==> config.mk <==
export PLATFORM = asap7
export DESIGN_NAME = spi_adc_responder
export DESIGN_NICKNAME = d
export VERILOG_FILES = /design/src/rtl/spi_adc_pkg.sv /design/src/rtl/spi_sync_edge.sv /design/src/rtl/spi_adc_responder.sv
export SDC_FILE = /design/constraint.sdc
export NUM_CORES = 1
export LEC_CHECK = 0
export ABC_AREA = 1
export BUFFER_PORTS_ARGS = -buffer_cell BUFx4_ASAP7_75t_R
export CAP_MARGIN = 10
export CORE_MARGIN = 0.75
export CORE_UTILIZATION = 50
export CORNER = TC
export CTS_CLUSTER_DIAMETER = 30
export DETAILED_ROUTE_END_ITERATION = 10
export PLACE_DENSITY = 0.86
export SETUP_SLACK_MARGIN = 30.0
export SYNTH_ARGS = -nofsm -noshare
export SYNTH_HDL_FRONTEND = slang
export SYNTH_SLANG_ARGS = --single-unit
==> constraint.sdc <==
# times in ps, capacitances in fF
create_clock -name clk -period 250 [get_ports clk]
set_clock_uncertainty 10 [all_clocks]
set_input_delay 12.5 -clock clk [delete_from_list [all_inputs] [get_ports clk]]
set_output_delay 12.5 -clock clk [all_outputs]
set_load 5 [all_outputs]
==> src/rtl/spi_adc_pkg.sv <==
// Shared definitions for the SPI ADC responder: default frame geometry and FSM states.
// Build option: SPI_ADC_RAMP_EN replaces the external sample with an internal ramp.
package spi_adc_pkg;

  localparam int unsigned SPI_DATA_W      = 12;
  localparam int unsigned SPI_LEAD_ZEROS  = 4;
  localparam int unsigned SPI_FRAME_BITS  = 16;
  localparam int unsigned SPI_SYNC_STAGES = 2;
  localparam int unsigned TRAIL_ZEROS     = SPI_FRAME_BITS - SPI_LEAD_ZEROS - SPI_DATA_W;

  typedef enum logic [1:0] {
    ST_IDLE  = 2'd0,
    ST_SHIFT = 2'd1,
    ST_DONE  = 2'd2
  } state_e;

endpackage : spi_adc_pkg

==> src/rtl/spi_sync_edge.sv <==
// Multi-flop synchronizer for one asynchronous input with edge detection.
// Ports:
//   clk, rst_n  system clock, async active-low reset
//   async_i     asynchronous input pin
//   level_o     synchronized level (last flop of the chain)
//   rise_c_o    combinational 1-cycle pulse on synchronized rising edge
//   fall_c_o    combinational 1-cycle pulse on synchronized falling edge
module spi_sync_edge #(
  parameter int unsigned STAGES  = 2,
  parameter logic        RST_VAL = 1'b0
) (
  input  logic clk,
  input  logic rst_n,
  input  logic async_i,
  output logic level_o,
  output logic rise_c_o,
  output logic fall_c_o
);

  logic [STAGES-1:0] sync_q;
  logic              prev_q;

  // Synchronizer chain plus one history flop for edge detection.
  always_ff @(posedge clk or negedge rst_n) begin
    if (!rst_n) begin
      sync_q <= {STAGES{RST_VAL}};
      prev_q <= RST_VAL;
    end else begin
      sync_q <= {sync_q[STAGES-2:0], async_i};
      prev_q <= sync_q[STAGES-1];
    end
  end

  assign level_o  = sync_q[STAGES-1];
  assign rise_c_o = sync_q[STAGES-1] & ~prev_q;
  assign fall_c_o = ~sync_q[STAGES-1] & prev_q;

endmodule : spi_sync_edge

==> src/rtl/spi_adc_responder.sv <==
// SPI mode-0 responder emulating a 12-bit serial ADC. Each frame shifts out
// LEAD_ZEROS zeros, the sample MSB-first, then trailing zeros, and captures
// the MOSI bits of the frame. All SPI pins are oversampled by clk.
// Build option: define SPI_ADC_RAMP_EN to transmit an internal ramp that
// increments after every complete frame instead of i_sample.
// Ports:
//   clk, rst_n      system clock (>= 8x SCK), async active-low reset
//   sck, cs_n, mosi SPI pins from the master (asynchronous)
//   i_sample        sample to transmit, latched at frame start
//   miso, miso_oe   serial data to master and its output enable
//   o_rx_data       MOSI bits of the last complete frame, first bit in MSB
//   o_rx_valid      pulse: complete frame ended, o_rx_data updated
//   o_frame_err     pulse: frame ended before FRAME_BITS rising edges
//   o_busy          high from frame start until frame end
module spi_adc_responder
  import spi_adc_pkg::*;
#(
  parameter int unsigned DATA_W      = SPI_DATA_W,
  parameter int unsigned LEAD_ZEROS  = SPI_LEAD_ZEROS,
  parameter int unsigned FRAME_BITS  = SPI_FRAME_BITS,
  parameter int unsigned SYNC_STAGES = SPI_SYNC_STAGES
) (
  input  logic                  clk,
  input  logic                  rst_n,
  input  logic                  sck,
  input  logic                  cs_n,
  input  logic                  mosi,
  input  logic [DATA_W-1:0]     i_sample,
  output logic                  miso,
  output logic                  miso_oe,
  output logic [FRAME_BITS-1:0] o_rx_data,
  output logic                  o_rx_valid,
  output logic                  o_frame_err,
  output logic                  o_busy
);

  localparam int unsigned TRAIL_BITS = FRAME_BITS - LEAD_ZEROS - DATA_W;
  localparam int unsigned CNT_W      = $clog2(FRAME_BITS + 1);

  // Synchronized pins
  logic sck_lvl, sck_rise, sck_fall;
  logic cs_lvl, cs_rise, cs_fall;
  logic mosi_lvl, mosi_rise, mosi_fall;

  // cs_n synchronizer resets to the deselected level so reset release never
  // looks like a chip-select edge.
  spi_sync_edge #(.STAGES(SYNC_STAGES), .RST_VAL(1'b0)) u_sync_sck (
    .clk      (clk),
    .rst_n    (rst_n),
    .async_i  (sck),
    .level_o  (sck_lvl),
    .rise_c_o (sck_rise),
    .fall_c_o (sck_fall)
  );

  spi_sync_edge #(.STAGES(SYNC_STAGES), .RST_VAL(1'b1)) u_sync_cs (
    .clk      (clk),
    .rst_n    (rst_n),
    .async_i  (cs_n),
    .level_o  (cs_lvl),
    .rise_c_o (cs_rise),
    .fall_c_o (cs_fall)
  );

  spi_sync_edge #(.STAGES(SYNC_STAGES), .RST_VAL(1'b0)) u_sync_mosi (
    .clk      (clk),
    .rst_n    (rst_n),
    .async_i  (mosi),
    .level_o  (mosi_lvl),
    .rise_c_o (mosi_rise),
    .fall_c_o (mosi_fall)
  );

  // State and datapath registers
  state_e                state_q, state_d;
  logic [FRAME_BITS-1:0] tx_sr_q, tx_sr_d;
  logic [FRAME_BITS-1:0] rx_sr_q, rx_sr_d;
  logic [CNT_W-1:0]      bit_cnt_q, bit_cnt_d;
  logic                  pend_q, pend_d;
  logic                  miso_q, miso_d;
  logic                  miso_oe_q, miso_oe_d;
  logic [FRAME_BITS-1:0] rx_data_q, rx_data_d;
  logic                  rx_valid_q, rx_valid_d;
  logic                  frame_err_q, frame_err_d;
  logic                  busy_q, busy_d;

  logic [DATA_W-1:0]     sample_c;
  logic [FRAME_BITS-1:0] tx_load_c;
  logic                  start_c;
  logic                  frame_full_c;

`ifdef SPI_ADC_RAMP_EN
  logic [DATA_W-1:0] ramp_q, ramp_d;

  // Ramp advances once per complete frame, wrapping naturally.
  always_comb begin
    ramp_d = ramp_q;
    if (rx_valid_d) begin
      ramp_d = ramp_q + DATA_W'(1);
    end
  end

  always_ff @(posedge clk or negedge rst_n) begin
    if (!rst_n) begin
      ramp_q <= '0;
    end else begin
      ramp_q <= ramp_d;
    end
  end

  assign sample_c = ramp_q;

  logic unused_ok;
  assign unused_ok = ^{sck_lvl, mosi_rise, mosi_fall, i_sample};
`else
  assign sample_c = i_sample;

  logic unused_ok;
  assign unused_ok = ^{sck_lvl, mosi_rise, mosi_fall};
`endif

  // Frame image: leading zeros, sample MSB-first, trailing zeros.
  assign tx_load_c    = FRAME_BITS'(sample_c) << TRAIL_BITS;
  // A cs_n fall seen during DONE is replayed once IDLE is reached.
  assign start_c      = cs_fall | (pend_q & ~cs_lvl);
  assign frame_full_c = (bit_cnt_q == CNT_W'(FRAME_BITS));

  // FSM state register
  always_ff @(posedge clk or negedge rst_n) begin
    if (!rst_n) begin
      state_q <= ST_IDLE;
    end else begin
      state_q <= state_d;
    end
  end

  // FSM next-state logic; cs_n rise takes priority over any SCK edge.
  always_comb begin
    state_d = state_q;
    case (state_q)
      ST_IDLE:  if (start_c) state_d = ST_SHIFT;
      ST_SHIFT: if (cs_rise) state_d = ST_DONE;
      ST_DONE:  state_d = ST_IDLE;
      default:  state_d = ST_IDLE;
    endcase
  end

  // FSM output and datapath next values
  always_comb begin
    tx_sr_d     = tx_sr_q;
    rx_sr_d     = rx_sr_q;
    bit_cnt_d   = bit_cnt_q;
    pend_d      = 1'b0;
    miso_d      = miso_q;
    miso_oe_d   = miso_oe_q;
    rx_data_d   = rx_data_q;
    rx_valid_d  = 1'b0;
    frame_err_d = 1'b0;
    busy_d      = busy_q;

    case (state_q)
      ST_IDLE: begin
        if (start_c) begin
          tx_sr_d   = tx_load_c;
          rx_sr_d   = '0;
          bit_cnt_d = '0;
          miso_d    = tx_load_c[FRAME_BITS-1];
          miso_oe_d = 1'b1;
          busy_d    = 1'b1;
        end
      end
      ST_SHIFT: begin
        if (cs_rise) begin
          miso_d    = 1'b0;
          miso_oe_d = 1'b0;
          busy_d    = 1'b0;
          if (frame_full_c) begin
            rx_data_d  = rx_sr_q;
            rx_valid_d = 1'b1;
          end else begin
            frame_err_d = 1'b1;
          end
        end else begin
          // Rising edges past FRAME_BITS are not captured.
          if (sck_rise && !frame_full_c) begin
            rx_sr_d   = {rx_sr_q[FRAME_BITS-2:0], mosi_lvl};
            bit_cnt_d = bit_cnt_q + CNT_W'(1);
          end
          if (sck_fall) begin
            tx_sr_d = {tx_sr_q[FRAME_BITS-2:0], 1'b0};
            miso_d  = tx_sr_q[FRAME_BITS-2];
          end
        end
      end
      ST_DONE: begin
        pend_d = cs_fall;
      end
      default: ;
    endcase
  end

  // Datapath and output registers
  always_ff @(posedge clk or negedge rst_n) begin
    if (!rst_n) begin
      tx_sr_q     <= '0;
      rx_sr_q     <= '0;
      bit_cnt_q   <= '0;
      pend_q      <= 1'b0;
      miso_q      <= 1'b0;
      miso_oe_q   <= 1'b0;
      rx_data_q   <= '0;
      rx_valid_q  <= 1'b0;
      frame_err_q <= 1'b0;
      busy_q      <= 1'b0;
    end else begin
      tx_sr_q     <= tx_sr_d;
      rx_sr_q     <= rx_sr_d;
      bit_cnt_q   <= bit_cnt_d;
      pend_q      <= pend_d;
      miso_q      <= miso_d;
      miso_oe_q   <= miso_oe_d;
      rx_data_q   <= rx_data_d;
      rx_valid_q  <= rx_valid_d;
      frame_err_q <= frame_err_d;
      busy_q      <= busy_d;
    end
  end

  assign miso        = miso_q;
  assign miso_oe     = miso_oe_q;
  assign o_rx_data   = rx_data_q;
  assign o_rx_valid  = rx_valid_q;
  assign o_frame_err = frame_err_q;
  assign o_busy      = busy_q;

endmodule : spi_adc_responder

==> asap7_excerpts/config.mk <==
# From asap7/config.mk (excerpt)
# The design's config.mk overrides what is set with ?=.
export DONT_USE_CELLS          = *x1p*_ASAP7* *xp*_ASAP7*
export DONT_USE_CELLS          += SDF* ICG*
export IO_PLACER_H             ?= M4
export IO_PLACER_V             ?= M5
export MIN_ROUTING_LAYER       ?= M2
export MIN_CLK_ROUTING_LAYER   ?= M4
export MAX_ROUTING_LAYER       ?= M7
==> asap7_excerpts/tech.lef <==
# From asap7/lef/asap7_tech_1x_201209.lef (excerpt)
LAYER M1
  TYPE ROUTING ;
  DIRECTION VERTICAL ;
  PITCH 0.036 ;
  WIDTH 0.018 ;
END M1
LAYER M2
  TYPE ROUTING ;
  DIRECTION HORIZONTAL ;
  WIDTH 0.018 ;
  PITCH 0.045 0.036 ;
END M2
LAYER M3
  TYPE ROUTING ;
  DIRECTION VERTICAL ;
  PITCH 0.036 ;
  WIDTH 0.018 ;
END M3
LAYER M4
  TYPE ROUTING ;
  DIRECTION HORIZONTAL ;
  PITCH 0.048 ;
  WIDTH 0.024 ;
END M4
LAYER M5
  TYPE ROUTING ;
  DIRECTION VERTICAL ;
  PITCH 0.048 ;
  WIDTH 0.024 ;
END M5
LAYER M6
  TYPE ROUTING ;
  DIRECTION HORIZONTAL ;
  PITCH 0.064 ;
  WIDTH 0.032 ;
END M6
LAYER M7
  TYPE ROUTING ;
  DIRECTION VERTICAL ;
  PITCH 0.064 ;
  WIDTH 0.032 ;
  TYPE ROUTING ;
  DIRECTION VERTICAL ;
END M7
# From asap7/lef/asap7sc7p5t_28_R_1x_220121a.lef (excerpt)
SITE asap7sc7p5t
  CLASS CORE ;
  SIZE 0.054 BY 0.270 ;
END asap7sc7p5t
==> asap7_excerpts/setRC.tcl <==
# From asap7/setRC.tcl (excerpt)
# kohm/um and fF/um, for estimates until the routed wires are extracted.
set_layer_rc -layer M2 -resistance 4.62311E-02 -capacitance 1.84542E-01
set_layer_rc -layer M3 -resistance 3.63251E-02 -capacitance 1.53955E-01
set_layer_rc -layer M4 -resistance 2.03083E-02 -capacitance 1.89434E-01
set_layer_rc -layer M5 -resistance 1.93005E-02 -capacitance 1.71593E-01
set_layer_rc -layer M6 -resistance 1.18619E-02 -capacitance 1.76146E-01
set_layer_rc -layer M7 -resistance 1.25311E-02 -capacitance 1.47030E-01
set_wire_rc -signal -resistance 3.23151E-02 -capacitance 1.73323E-01
set_wire_rc -clock -resistance 5.13971E-02 -capacitance 1.44549E-01
==> asap7_excerpts/cells.lib <==
/* An excerpt, not the whole library; the values are those that the flow read. It holds, for a
   selection of cell families, the type with the most instances after synthesis of run 1. It also
   covers part of the worst setup path after layout of run 1. Delay tables are given for some arcs
   of that path. The other tables are samples, cut to their first index points. All files have the
   units and conditions of the first. Everything else is left out. */
/* asap7/lib/NLDM/asap7sc7p5t_INVBUF_RVT_TT_nldm_220122.lib.gz */
library (asap7sc7p5t_INVBUF_RVT_TT_nldm_211120) {
  delay_model : table_lookup;
  capacitive_load_unit (1,ff);
  leakage_power_unit : "1pW";
  time_unit : "1ps";
  voltage_unit : "1V";
  input_threshold_pct_fall : 50;
  input_threshold_pct_rise : 50;
  nom_temperature : 25;
  nom_voltage : 0.7;
  output_threshold_pct_fall : 50;
  output_threshold_pct_rise : 50;
  slew_lower_threshold_pct_fall : 10;
  slew_lower_threshold_pct_rise : 10;
  slew_upper_threshold_pct_fall : 90;
  slew_upper_threshold_pct_rise : 90;
  operating_conditions (PVT_0P7V_25C) {
    process : 1;
    temperature : 25;
    voltage : 0.7;
  }
  lu_table_template (delay_template_7x7_x1) {
    variable_1 : input_net_transition;
    variable_2 : total_output_net_capacitance;
  }
  cell (BUFx6f_ASAP7_75t_R) {
    area : 0.1458;
    pin (Y) {
      direction : output;
      function : "A";
      timing () {
        related_pin : "A";
        timing_sense : positive_unate;
        timing_type : combinational;
        cell_fall (delay_template_7x7_x1) {
          index_1 ("5, 10, 20, 40, 80, 160, 320");
          index_2 ("2.88, 5.76, 11.52, 23.04, 46.08, 92.16, 184.32");
          values ( \
            "15.8558, 18.1043, 21.8641, 28.5753, 41.4033, 66.7055, 117.228", \
            "17.6858, 19.9362, 23.7036, 30.4251, 43.2495, 68.5685, 119.083", \
            "21.2604, 23.4789, 27.2467, 33.9522, 46.7578, 72.028, 122.543", \
            "27.2737, 29.6023, 33.501, 40.2615, 53.0502, 78.4474, 128.971", \
            "35.5785, 38.1133, 42.1747, 49.1103, 61.9839, 87.2891, 137.748", \
            "46.8189, 49.6562, 54.0969, 61.3466, 74.2953, 99.6163, 150.213", \
            "62.2754, 65.5446, 70.569, 78.3292, 91.6669, 116.761, 167" \
          );
        }
      }
    }
    pin (A) {
      direction : input;
      capacitance : 1.20287;
    }
  }
  cell (INVx1_ASAP7_75t_R) {
    area : 0.04374;
    leakage_power () {
      value : 51.1588;
    }
    pin (Y) {
      direction : output;
      function : "!A";
    }
    pin (A) {
      direction : input;
      capacitance : 0.619928;
    }
  }
}
/* asap7/lib/NLDM/asap7sc7p5t_OA_RVT_TT_nldm_211120.lib.gz */
library (asap7sc7p5t_OA_RVT_TT_nldm_211120) {
  cell (OAI21x1_ASAP7_75t_R) {
    area : 0.11664;
    leakage_power () {
      value : 140.085;
    }
    pin (Y) {
      direction : output;
      function : "(!A1 * !A2) + (!B)";
    }
    pin (A1) {
      direction : input;
      capacitance : 1.1124;
    }
    pin (A2) {
      direction : input;
      capacitance : 0.952497;
    }
    pin (B) {
      direction : input;
      capacitance : 1.25069;
    }
  }
}
/* asap7/lib/NLDM/asap7sc7p5t_SEQ_RVT_TT_nldm_220123.lib */
library (asap7sc7p5t_SEQ_RVT_TT_nldm_220123) {
  power_lut_template (passive_power_template_7x1) {
    variable_1 : input_transition_time;
  }
  cell (DFFASRHQNx1_ASAP7_75t_R) {
    area : 0.37908;
    leakage_power () {
      value : 288.555;
    }
    pin (QN) {
      direction : output;
      function : "IQN";
    }
    pin (CLK) {
      direction : input;
      capacitance : 0.462899;
      internal_power () {
        when : "(!D * !RESETN * !SETN * !QN)";
        rise_power (passive_power_template_7x1) {
          index_1 ("5, 10");
          values ( \
            "0.267014, 0.264108" \
          );
        }
      }
    }
    pin (D) {
      direction : input;
      capacitance : 0.561679;
    }
    pin (RESETN) {
      direction : input;
      capacitance : 0.73979;
    }
    pin (SETN) {
      direction : input;
      capacitance : 1.07945;
    }
    ff (IQN,IQNN) {
      clear : "!SETN";
      clocked_on : "CLK";
      next_state : "!D";
      preset : "!RESETN";
    }
  }
}
/* asap7/lib/NLDM/asap7sc7p5t_SIMPLE_RVT_TT_nldm_211120.lib.gz */
library (asap7sc7p5t_SIMPLE_RVT_TT_nldm_211120) {
  lu_table_template (delay_template_7x7_x1) {
    variable_1 : input_net_transition;
    variable_2 : total_output_net_capacitance;
  }
  cell (NAND2x1_ASAP7_75t_R) {
    area : 0.08748;
    leakage_power () {
      value : 91.2355;
    }
    pin (Y) {
      direction : output;
      function : "(!A) + (!B)";
    }
    pin (A) {
      direction : input;
      capacitance : 0.990183;
    }
    pin (B) {
      direction : input;
      capacitance : 0.990331;
    }
  }
  cell (NOR2x2_ASAP7_75t_R) {
    area : 0.1458;
    pin (Y) {
      direction : output;
      function : "(!A * !B)";
      timing () {
        related_pin : "B";
        timing_sense : negative_unate;
        timing_type : combinational;
        cell_rise (delay_template_7x7_x1) {
          index_1 ("5, 10, 20, 40, 80, 160, 320");
          index_2 ("1.44, 2.88, 5.76, 11.52, 23.04, 46.08, 92.16");
          values ( \
            "8.34589, 11.2507, 17.0118, 28.2723, 50.7796, 95.738, 185.601", \
            "9.89096, 12.8734, 18.6496, 29.9308, 52.5435, 97.4514, 187.264", \
            "12.4282, 16.01, 21.7877, 33.1574, 55.6265, 100.49, 190.381", \
            "15.8227, 20.4957, 27.949, 39.6375, 62.1807, 107.256, 196.874", \
            "20.1114, 26.5314, 36.6688, 52.0416, 75.9927, 120.925, 210.315", \
            "25.5267, 34.1195, 47.5992, 68.4126, 100.217, 147.987, 238.288", \
            "32.1251, 43.3743, 61.5303, 89.5269, 132.023, 196.224, 293.337" \
          );
        }
      }
    }
    pin (A) {
      direction : input;
      capacitance : 1.93079;
    }
    pin (B) {
      direction : input;
      capacitance : 2.05083;
    }
  }
}
# Cells and area after synthesis of run 1, for the excerpt's cell types
[synth_cell_usage]
columns = ["cell_type", "count", "total_area_um2"]
rows = [
  ["DFFASRHQNx1", 67, 25.398],
  ["OAI21x1", 60, 6.998],
  ["INVx1", 54, 2.362],
  ["NAND2x1", 39, 3.412],
  ["BUFx6f", 6, 0.875],
  ["NOR2x2", 1, 0.146],
  ["other types (19)", 105, 9.812],
  ["all cells", 332, 49.003],
]

# Slew, load and delay along the final worst setup path of run 1
# Loads are pin plus wire capacitance. Wire resistance can move a delay away from a plain table lookup.
[layout_path_start]
path_type = "register to register"
launch_clk_at_ps = 62.2
[layout_path_arcs]
columns = ["cell_type", "pins", "edge_in_out", "input_wire_delay_ps", "in_slew_ps", "load_cap_fF", "arc_delay_ps"]
rows = [
  ["DFFASRHQNx1", "CLK -> QN", "rise -> fall", 0.0, 34.5, 4.69, 84.7],
  ["NOR2x2", "B -> Y", "fall -> rise", 0.3, 52.4, 5.63, 29.8],
  ["BUFx6f", "A -> Y", "rise -> rise", 0.9, 39.0, 2.33, 24.0],
  ["AND2x4", "B -> Y", "rise -> rise", 0.1, 8.8, 2.86, 19.7],
  ["NAND2x2", "B -> Y", "rise -> fall", 0.3, 11.6, 7.37, 16.8],
  ["BUFx6f", "A -> Y", "fall -> fall", 1.6, 31.4, 9.13, 28.7],
  ["NOR2x1", "B -> Y", "fall -> rise", 1.2, 17.2, 0.63, 11.1],
  ["AO21x1", "B -> Y", "rise -> rise", 0.0, 13.3, 0.64, 16.1],
]
[layout_capture]
arrival_ps = 297.7
required_ps = 286.7
path_slack_ps = -11.0

==> run_results.csv, run 1 <==
group,metric,value,unit
outcome,status,"finished with violations",
outcome,violations,"negative setup slack",
clock_tree,numCtsBuffers,9,
sta,fin_ws,-11.0,ps
logic_synthesis,synth-seq-area-share,0.518,
floorplan,core_area,96.1,um2
logic_synthesis,ys_top_cells_by_count,"DFFASRHQNx1 (67), OAI21x1 (60), INVx1 (54), NAND2x1 (39), NOR2x1 (37)",
logic_synthesis,netlist.area_leader.share,0.518,
floorplan,die-area,130,um2
sta,slew_violations,0,
floorplan,rows,36,
sta,maxSlewHeadroom,0.379,
routing,wl_per_cell,1.45,um
clock_tree,cts_tree,"built",
logic_synthesis,ys_top_cells_by_area,"DFFASRHQNx1 (52%), OAI21x1 (14%), NAND2x1 (7.0%)",
layout,area_growth_syn_to_layout,36.7,%
placed_design,placed_cell_area,58.7,um2
logic_synthesis,synth_area,49.0,um2
logic_synthesis,synth_seq_cells,67,
clock_tree,cts.clk_slew.worst_paths,35,ps
floorplan,start_util,0.510,
routing,drt_wl_total,855,um
clock_tree,clock-root-buffer,"BUFx2",
global_route,grt_remaining_overflow,0,
floorplan,die_w,11.4,um
logic_synthesis,synthArstFlopShare,1.00,
sta,setup_violations,51,
setup_path,end_kind,"flop",
sta,tightest_slew,199,ps
pwr,peakVddDrop,4.34,mV
routing,drtAntennaViolNets,0,
routing,vias,3396,
routing,route.detailed.drc,0,
placed_design,dp_slack,-7.61,ps
setup_path,path_max_fanout,8,
placed_design,placed_cells,515,
routing,drt_iter0_markers,41,
placed_design,dp_hpwl,568,um
global_route,grt.total_usage,0.0865,
setup_path,critical_path_class,"flop to flop",
logic_synthesis,ys_warn_count,1,
setup_path,worstPathArrival,298,ps
clock_tree,clock-sinks,67,
clock_tree,htree_levels,3,
clock_tree,clk_latency,63,ps
layout,final_layout_size_suffix_gt1_frac,0.334,
logic_synthesis,synth.most_common_cell,"DFFASRHQNx1",
sta,tns,-355,ps
layout,nets,530,
floorplan,io_pins,38,
sta,post-route-period-util,1.04,
sta,fmax,3830,MHz
logic_synthesis,synth_flop_cell,"DFFASRHQNx1",
logic_synthesis,synth.avg_cell_area,0.148,um2
placed_design,io_buffers,37,
logic_synthesis,synth_cell_types,25,
pwr,leakage,52.1,nW
layout,instances_no_fill,590,
global_route,grt_pass1_vias,3241,
setup_path,crit_required,287,ps
layout,fin_area,67.0,um2
sta,hold_violations,0,
global_route,grt_pass1_wl,1.43,mm
logic_synthesis,synth_top_cell_by_area,"DFFASRHQNx1",
clock_tree,cts_buffer_depth,2,
routing,first_pass_iters,3,
logic_synthesis,synthCells,332,
sta,fin_crit,261,ps
layout,antenna_cells,0,
global_route,grt_max_degree,42,
pwr,pwr_density_cell,13900,nW/um2
floorplan,fp.dieH,11.4,um
hold_path,hold_class,"primary input to flop",
placed_design,routabilityCongestion,0.524,
setup_path,cp-start-kind,"flop",
sta,rsz0062_at_grt,"yes",
routing,avgViaCountPerCell,5.76,
run,max_cap_violations,0,
critical path, stage by stage (launching register included):
cell	delay, ps
DFFASRHQNx1	85
NOR2x2	30
BUFx6f	24
AND2x4	20
NAND2x2	17
BUFx6f	29
NOR2x1	11
AO21x1	16
cells by family (layout without fill, tap and decap cells):
kind of cell | Yosys count | count (layout) | share of synthesized area
AO/OA/AOI/OAI | 97 | 97 | 0.213
other | 1 | 67 | 0.000893
flip-flops | 67 | 67 | 0.518
buffers and inverters | 77 | 197 | 0.0967
AND/OR/NAND/NOR | 90 | 90 | 0.171
per-layer routing:
layer | vias up | wire [um] | global-route usage | share of wire
M7 | - | 0 | 0 | 0
M6 | 0 | 0 | 0 | 0
M5 | 0 | 12 | 0.0212 | 0.014
M4 | 14 | 64 | 0.0208 | 0.075
M3 | 155 | 487 | 0.194 | 0.57
M2 | 1907 | 290 | 0.183 | 0.34
M1 | 1320 | - | - | -
state kept, by name (all words and copies together), names as in the netlist:
signal              flops
o_rx_data              16
rx_sr_q                16
tx_sr_q                15
bit_cnt_q               5
state_q                 2
u_sync_cs.sync_q        2
u_sync_mosi.sync_q      2
u_sync_sck.sync_q       2
miso                    1
o_busy                  1
o_frame_err             1
o_rx_valid              1
pend_q                  1
u_sync_cs.prev_q        1
u_sync_sck.prev_q       1
layout by cell type (no fill, tap or decap), drive strengths merged:
cell type and count:
AOI21 4, DFFASRHQN 67, OR3 2, OAI21 60, TIEHI 67, OA21 2, NAND2 42, OAI22 1
NAND3 2, AND2 4, BUF 137, AO21 30, NOR3 1, NOR2 38, INV 60, AND3 1
metrics by stage:
step / total power, mW / utilization / hold WS, ps
global placement: 0.643 / 0.611 / 15.0
floorplan: 0.595 / - / -24.2
detailed placement: 0.648 / 0.611 / 15.1
CTS: 0.901 / 0.676 / 0.121
global route: 0.961 / 0.697 / 3.77
finish: 0.931 / 0.697 / 8.61
path summary, 6_finish.rpt:
| kind | cells after the start | end | slack (ps) | start |
|---|---|---|---|---|
| worst max-delay path | 7 | o_rx_data[0] | -11 | state_q[0] |
| worst min-delay path | 6 | tx_sr_q[0] | 9 | i_sample[0] |
| worst max register to register | 7 | o_rx_data[0] | -11 | state_q[0] |
| worst min register to register | 1 | u_sync_sck.sync_q[1] | 35 | u_sync_sck.sync_q[0] |
| max in group asynchronous | 6 | u_sync_cs.sync_q[1] | 79 | rst_n |
| min in group asynchronous | 6 | o_rx_data[12] | 16 | rst_n |
area by class of cell:
class / count / area [um2]
inverter: 58 / 2.68
fill: 428 / 29.1
timing repair buffer: 123 / 12.3
multi-input combinational: 187 / 19.9
tie: 67 / 2.93
tap: 72 / 2.10
clock inverter: 2 / 0.160
clock buffer: 14 / 1.52
sequential: 67 / 25.4
power breakdown:
group	internal [mW]	leakage, nW	switching, mW	total [mW]
sequential	0.278	10.2	0.0425	0.320
clock	0.107	2.02	0.114	0.220
combinational	0.168	39.9	0.223	0.390
total	0.552	52.1	0.379	0.931
repair_timing:
| action | 4_1_cts | 5_1_grt |
|---|---|---|
| setup buffers | 6 | 4 |
| cloned | 5 | 2 |
| gates resized for setup | 25 | 25 |
| endpoints found under the setup margin | 53 | 56 |
| hold buffers | 37 | 5 |
| hold endpoints to repair | 56 | 5 |
| pin swaps | 9 | 17 |
Note: power is estimated with default switching activity, not from simulation.
==> run 2, diff against run 1 <==
CORE_MARGIN = default   (was 0.75)
==> run_results.csv, run 2 (same netlist as run 1, synthesis figures left out) <==
group,metric,value,unit
outcome,status,"finished with violations",
outcome,violations,"negative setup slack",
floorplan,die-area,142,um2
pwr,seq_power_share,0.369,
setup_path,r2r-start,"state_q[1]",
layout,fill_cells,469,
pwr,switching_share,0.418,
run,max_cap_violations,0,
setup_path,crit_required,297,ps
routing,drt_wl_total,773,um
routing,avgViaCountPerCell,5.49,
floorplan,core_area,95.5,um2
clock_tree,clk_latency,64,ps
global_route,grt_max_degree,51,
layout,layout_common_cells,"DFFASRHQNx1 (67), TIEHIx1 (67), OAI21x1 (60)",
layout,antenna_cells,0,
pwr,leakage,49.5,nW
floorplan,start_util,0.513,
pwr,power_frac_comb,0.411,
clock_tree,cts_buffer_depth,2,
sta,tightest_slew,231,ps
sta,setup_violations,37,
floorplan,io_pins,38,
setup_path,cp_slowest_cell,"DFFASRHQNx1",
sta,fin_ws,-3.63,ps
sta,maxSlewHeadroom,0.279,
sta,hold_ws,2.67,ps
routing,first_pass_iters,3,
sta,hold_violations,0,
pwr,peakVddDrop,4.33,mV
pwr,p_sw,0.360,mW
sta,rsz0062_at_grt,"yes",
layout,final_layout_size_suffix_gt1_frac,0.306,
clock_tree,numCtsBuffers,9,
routing,wl_per_cell,1.33,um
routing,drtAntennaViolNets,0,
pwr,pwr_density_cell,13300,nW/um2
placed_design,routabilityCongestion,0.495,
setup_path,cp-start-kind,"flop",
placed_design,io_buffers,37,
layout,instances_no_fill,582,
sta,slew_violations,0,
clock_tree,htree_levels,3,
clock_tree,cts.clk_slew.worst_paths,31,ps
hold_path,hold_class,"primary input to flop",
setup_path,worstPathArrival,300,ps
routing,drt_iter0_markers,41,
clock_tree,clock-sinks,67,
layout,area_growth_syn_to_layout,32.8,%
placed_design,placed_cell_area,58.7,um2
sta,fmax,3940,MHz
sta,fin_crit,254,ps
clock_tree,cts_tree,"built",
pwr,finalPower,0.863,mW
layout,fin_area,65.1,um2
routing,route.detailed.drc,0,
hold_path,hp-start,"i_sample[8]",
global_route,grt.total_usage,0.0736,
placed_design,dp_hpwl,546,um
routing,vias,3196,
setup_path,cpMostUsedCell,"BUFx6f",
setup_path,slowest_delay,69,ps
setup_path,path_cells,"INVx2 > NOR2x2 > BUFx6f > AND2x4 > NAND2x2 > BUFx6f > NOR2x1 > AO21x1",
floorplan,die_w,11.9,um
sta,post-route-period-util,1.01,
setup_path,critical_path_class,"flop to flop",
placed_design,dp_slack,-3.25,ps
global_route,grt_pass1_vias,3157,
setup_path,cp_top_family,"simple AND/OR/NAND/NOR gates",
setup_path,critPathLaunch,"state_q[1]",
setup_path,path_max_fanout,8,
setup_path,end_kind,"flop",
global_route,grt_pass1_wl,1.35,mm
global_route,grt_remaining_overflow,0,
floorplan,fp.dieH,11.9,um
pwr,clock_power_share,0.220,
layout,nets,523,
floorplan,rows,36,
pwr,internal-power,0.503,mW
clock_tree,clock-root-buffer,"BUFx2",
setup_path,path_buf_inv,3,
placed_design,placed_cells,514,
==> run 2: cell count changes in the layout (fill, tap and decap cells not counted) <==
cell	before	now
BUFx8	1	0
AND2x2	2	3
NAND2x2	11	4
AND2x4	2	1
BUFx10	3	2
NAND2x1	31	38
BUFx6f	23	18
BUFx12f	1	0
INVx3	1	2
NOR2x1	27	29
BUFx3	18	20
NOR2x2	11	9
BUFx2	52	49
==> run 2: metrics by stage <==
step	setup TNS [ps]	utilization
2_1_floorplan	-154	-
3_3_place_gp	0	0.614
3_5_place_dp	-33.4	0.614
4_1_cts	-35.5	0.673
5_1_grt	-454	0.681
6_report	-63.8	0.681
==> run 2: power groups by stage <==
stage / clock network [mW] / registers (mW) / logic, mW
finish: 0.190 / 0.318 / 0.355
global route: 0.201 / 0.321 / 0.371
CTS: 0.191 / 0.318 / 0.351
detailed placement: 0 / 0.325 / 0.326
global placement: 0 / 0.325 / 0.321
floorplan: 0 / 0.324 / 0.271
==> run 2: worst paths after layout <==
check	endpoint	slack [ps]	depth (start not counted)
setup reg to reg	o_rx_data[8]	-4	8
max in group asynchronous	u_sync_cs.sync_q[1]	75	5
setup / recovery	o_rx_data[8]	-4	8
min in group asynchronous	o_rx_data[10]	12	6
hold reg to reg	u_sync_sck.sync_q[1]	32	1
hold / removal	tx_sr_q[8]	3	5
==> run 2: worst reg2reg max path: cells and delay by family, from the launching register on <==
family                 cells  stage delay [ps]
AOI/OAI and AO/OA          1               23
DFF                        1               69
buffers and inverters      3               72
and+or+nand+nor            4               75
==> run 2: area by class of cell <==
type / instances / area, um2 / share of cell area
clock inverters: 3 / 0.248 / 0.00381
clock buffers: 12 / 1.14 / 0.0175
tie cells: 67 / 2.93 / 0.0450
flip-flops and latches: 67 / 25.4 / 0.390
multi-input cells: 187 / 19.3 / 0.297
inverters: 58 / 2.67 / 0.0410
repair buffers: 116 / 11.2 / 0.173
well taps: 72 / 2.10 / 0.0323
==> run 2: timing repair <==
item | CTS | global route
pin swaps | 11 | 4
cloned | 4 | 0
setup buffers | 7 | 3
hold endpoints to repair | 65 | 2
hold buffers | 37 | 2
endpoints found under the setup margin | 53 | 55
resized for setup | 17 | 7
==> run 2: metal layers <==
metal	vias up	share of wire	routed length (um)	GRT usage
M7	-	0	0	0
M6	0	0	0	0
M5	0	0.021	16	0.0207
M3	113	0.55	428	0.167
M2	1760	0.35	268	0.146
M1	1305	-	-	-
M4	18	0.076	59	0.0240
==> run 3, diff against run 2 <==
SLEW_MARGIN = 20   (was default)
clock period = 225 ps   (was 250 ps; I/O delays follow)
==> run_results.csv, run 3 (same netlist as run 1, synthesis figures left out) <==
group,metric,value,unit
global_route,grt_remaining_overflow,0,
setup_path,cp-start-kind,"flop",
setup_path,r2r_end,"o_rx_data[7]",
layout,fin_area,68.7,um2
layout,antenna_cells,0,
pwr,peakVddDrop,4.57,mV
placed_design,routabilityCongestion,0.513,
setup_path,path_buf_inv,2,
setup_path,critical_path_class,"flop to flop",
clock_tree,clock-root-buffer,"BUFx2",
routing,first_pass_iters,4,
sta,tightest_slew,132,ps
sta,fin_ws,-28.7,ps
sta,hold_violations,0,
floorplan,fp.dieH,11.9,um
placed_design,io_buffers,37,
clock_tree,cts.clk_slew.worst_paths,36,ps
setup_path,worstPathArrival,304,ps
layout,layout_common_cells,"DFFASRHQNx1 (67), TIEHIx1 (67), OAI21x1 (60)",
global_route,grt_pass1_vias,3313,
global_route,grt_pass1_wl,1.46,mm
setup_path,slowest_delay,77,ps
sta,slew_violations,0,
clock_tree,cts_tree,"built",
routing,drt_wl_total,891,um
clock_tree,clk_latency,64,ps
outcome,status,"finished with violations",
floorplan,die_w,11.9,um
clock_tree,htree_levels,3,
setup_path,end_kind,"flop",
run,max_cap_violations,0,
outcome,violations,"negative setup slack",
floorplan,die-area,142,um2
sta,post-route-period-util,1.13,
floorplan,start_util,0.513,
setup_path,crit_required,275,ps
floorplan,io_pins,38,
setup_path,r2r-start,"u_sync_cs.sync_q[1]",
setup_path,path_max_fanout,8,
placed_design,dp_slack,-26.5,ps
floorplan,rows,36,
setup_path,cp_top_family,"simple AND/OR/NAND/NOR gates",
sta,fmax,3940,MHz
layout,final_layout_size_suffix_gt1_frac,0.365,
setup_path,cpMostUsedCell,"NOR2x1",
setup_path,rr_worst_depth,7,
global_route,grt.total_usage,0.0807,
setup_path,reg2reg_setup_slack,-29,ps
placed_design,dp_hpwl,561,um
routing,vias,3457,
layout,area_growth_syn_to_layout,40.3,%
placed_design,placed_cells,521,
setup_path,path_cells,"NOR2x1 > BUFx3 > AND2x4 > NAND2x2 > BUFx6f > NOR2x1 > AO21x1",
global_route,grt_max_degree,28,
sta,fin_crit,254,ps
layout,nets,552,
floorplan,core_area,95.5,um2
setup_path,cp_num_cells,7,
clock_tree,numCtsBuffers,9,
pwr,pwr_density_cell,14400,nW/um2
pwr,leakage,57.6,nW
setup_path,critPathLaunch,"u_sync_cs.sync_q[1]",
sta,setup_violations,53,
routing,avgViaCountPerCell,5.65,
sta,tns,-1304,ps
setup_path,cp_slowest_cell,"DFFASRHQNx1",
routing,drt_iter0_markers,40,
placed_design,placed_cell_area,59.3,um2
routing,route.detailed.drc,0,
layout,instances_no_fill,612,
sta,rsz0062_at_grt,"yes",
layout,post-route-util,0.719,
clock_tree,clock-sinks,67,
hold_path,hold_class,"primary input to flop",
clock_tree,cts_buffer_depth,2,
routing,wl_per_cell,1.46,um
routing,drtAntennaViolNets,0,
setup_path,crit_end,"o_rx_data[7]",
sta,maxSlewHeadroom,0.588,
## run 3: cell count changes in the layout (fill, tap and decap cells not counted), moves of 2 or more
cell and change:
BUFx3 +26, BUFx4 -21, BUFx6f +14, BUFx4f +7, INVx1 -7, INVx2 +7, NOR2x1 -3, NOR2x2 +3
BUFx2 +2
## run 3: final cells by class
class | instances | area, um2
repair buffers | 145 | 14.4
fillers | 413 | 26.8
inverters | 58 | 2.77
clock inverters | 5 | 0.423
tie cells | 67 | 2.93
flip-flops and latches | 67 | 25.4
well taps | 72 | 2.10
multi-input cells | 187 | 19.6
clock buffers | 11 | 1.04
## run 3: worst min path at each step
stage / from / to / depth (start not counted)
finish: i_sample[0] / tx_sr_q[0] / 6
global route: i_sample[0] / tx_sr_q[0] / 6
CTS: rst_n / tx_sr_q[10] / 5
detailed placement: cs_n / u_sync_cs.sync_q[0] / 1
global placement: cs_n / u_sync_cs.sync_q[0] / 1
floorplan: rst_n / u_sync_cs.prev_q / 0
## run 3: power by group
| part | switching [mW] | internal, mW | leakage (nW) |
|---|---|---|---|
| logic | 0.242 | 0.173 | 45.8 |
| registers | 0.0464 | 0.308 | 10.2 |
| clock network | 0.134 | 0.0840 | 1.65 |
| total | 0.422 | 0.565 | 57.6 |
## run 3: per-stage QoR
stage                     hold slack (ps)  power, mW
after global routing                0.974       1.02
after global placement               13.8      0.719
after CTS                            2.59      0.973
after floorplan                     -25.4      0.661
final                                6.21      0.987
after detailed placement             13.8      0.726
## run 3: tightest hold or removal path: cells and delay by family
family	cells	cell delay [ps]
buf+inv	5	81
compound gates	1	8
## run 3: layer usage
| metal | wire length, um | GRT usage | up-vias |
|---|---|---|---|
| M5 | 9 | 0.0225 | 0 |
| M3 | 506 | 0.184 | 191 |
| M7 | 0 | 0 | - |
| M1 | - | - | 1364 |
| M4 | 87 | 0.0260 | 13 |
| M6 | 0 | 0 | 0 |
| M2 | 288 | 0.159 | 1889 |
## run 3: timing repair
action | CTS | global route
setup buffers | 10 | 18
hold buffers | 41 | 1
gates cloned | 5 | 0
gates resized for setup | 30 | 44
pin swaps | 7 | 3
hold endpoints to repair | 82 | 1
setup endpoints to repair | 66 | 77
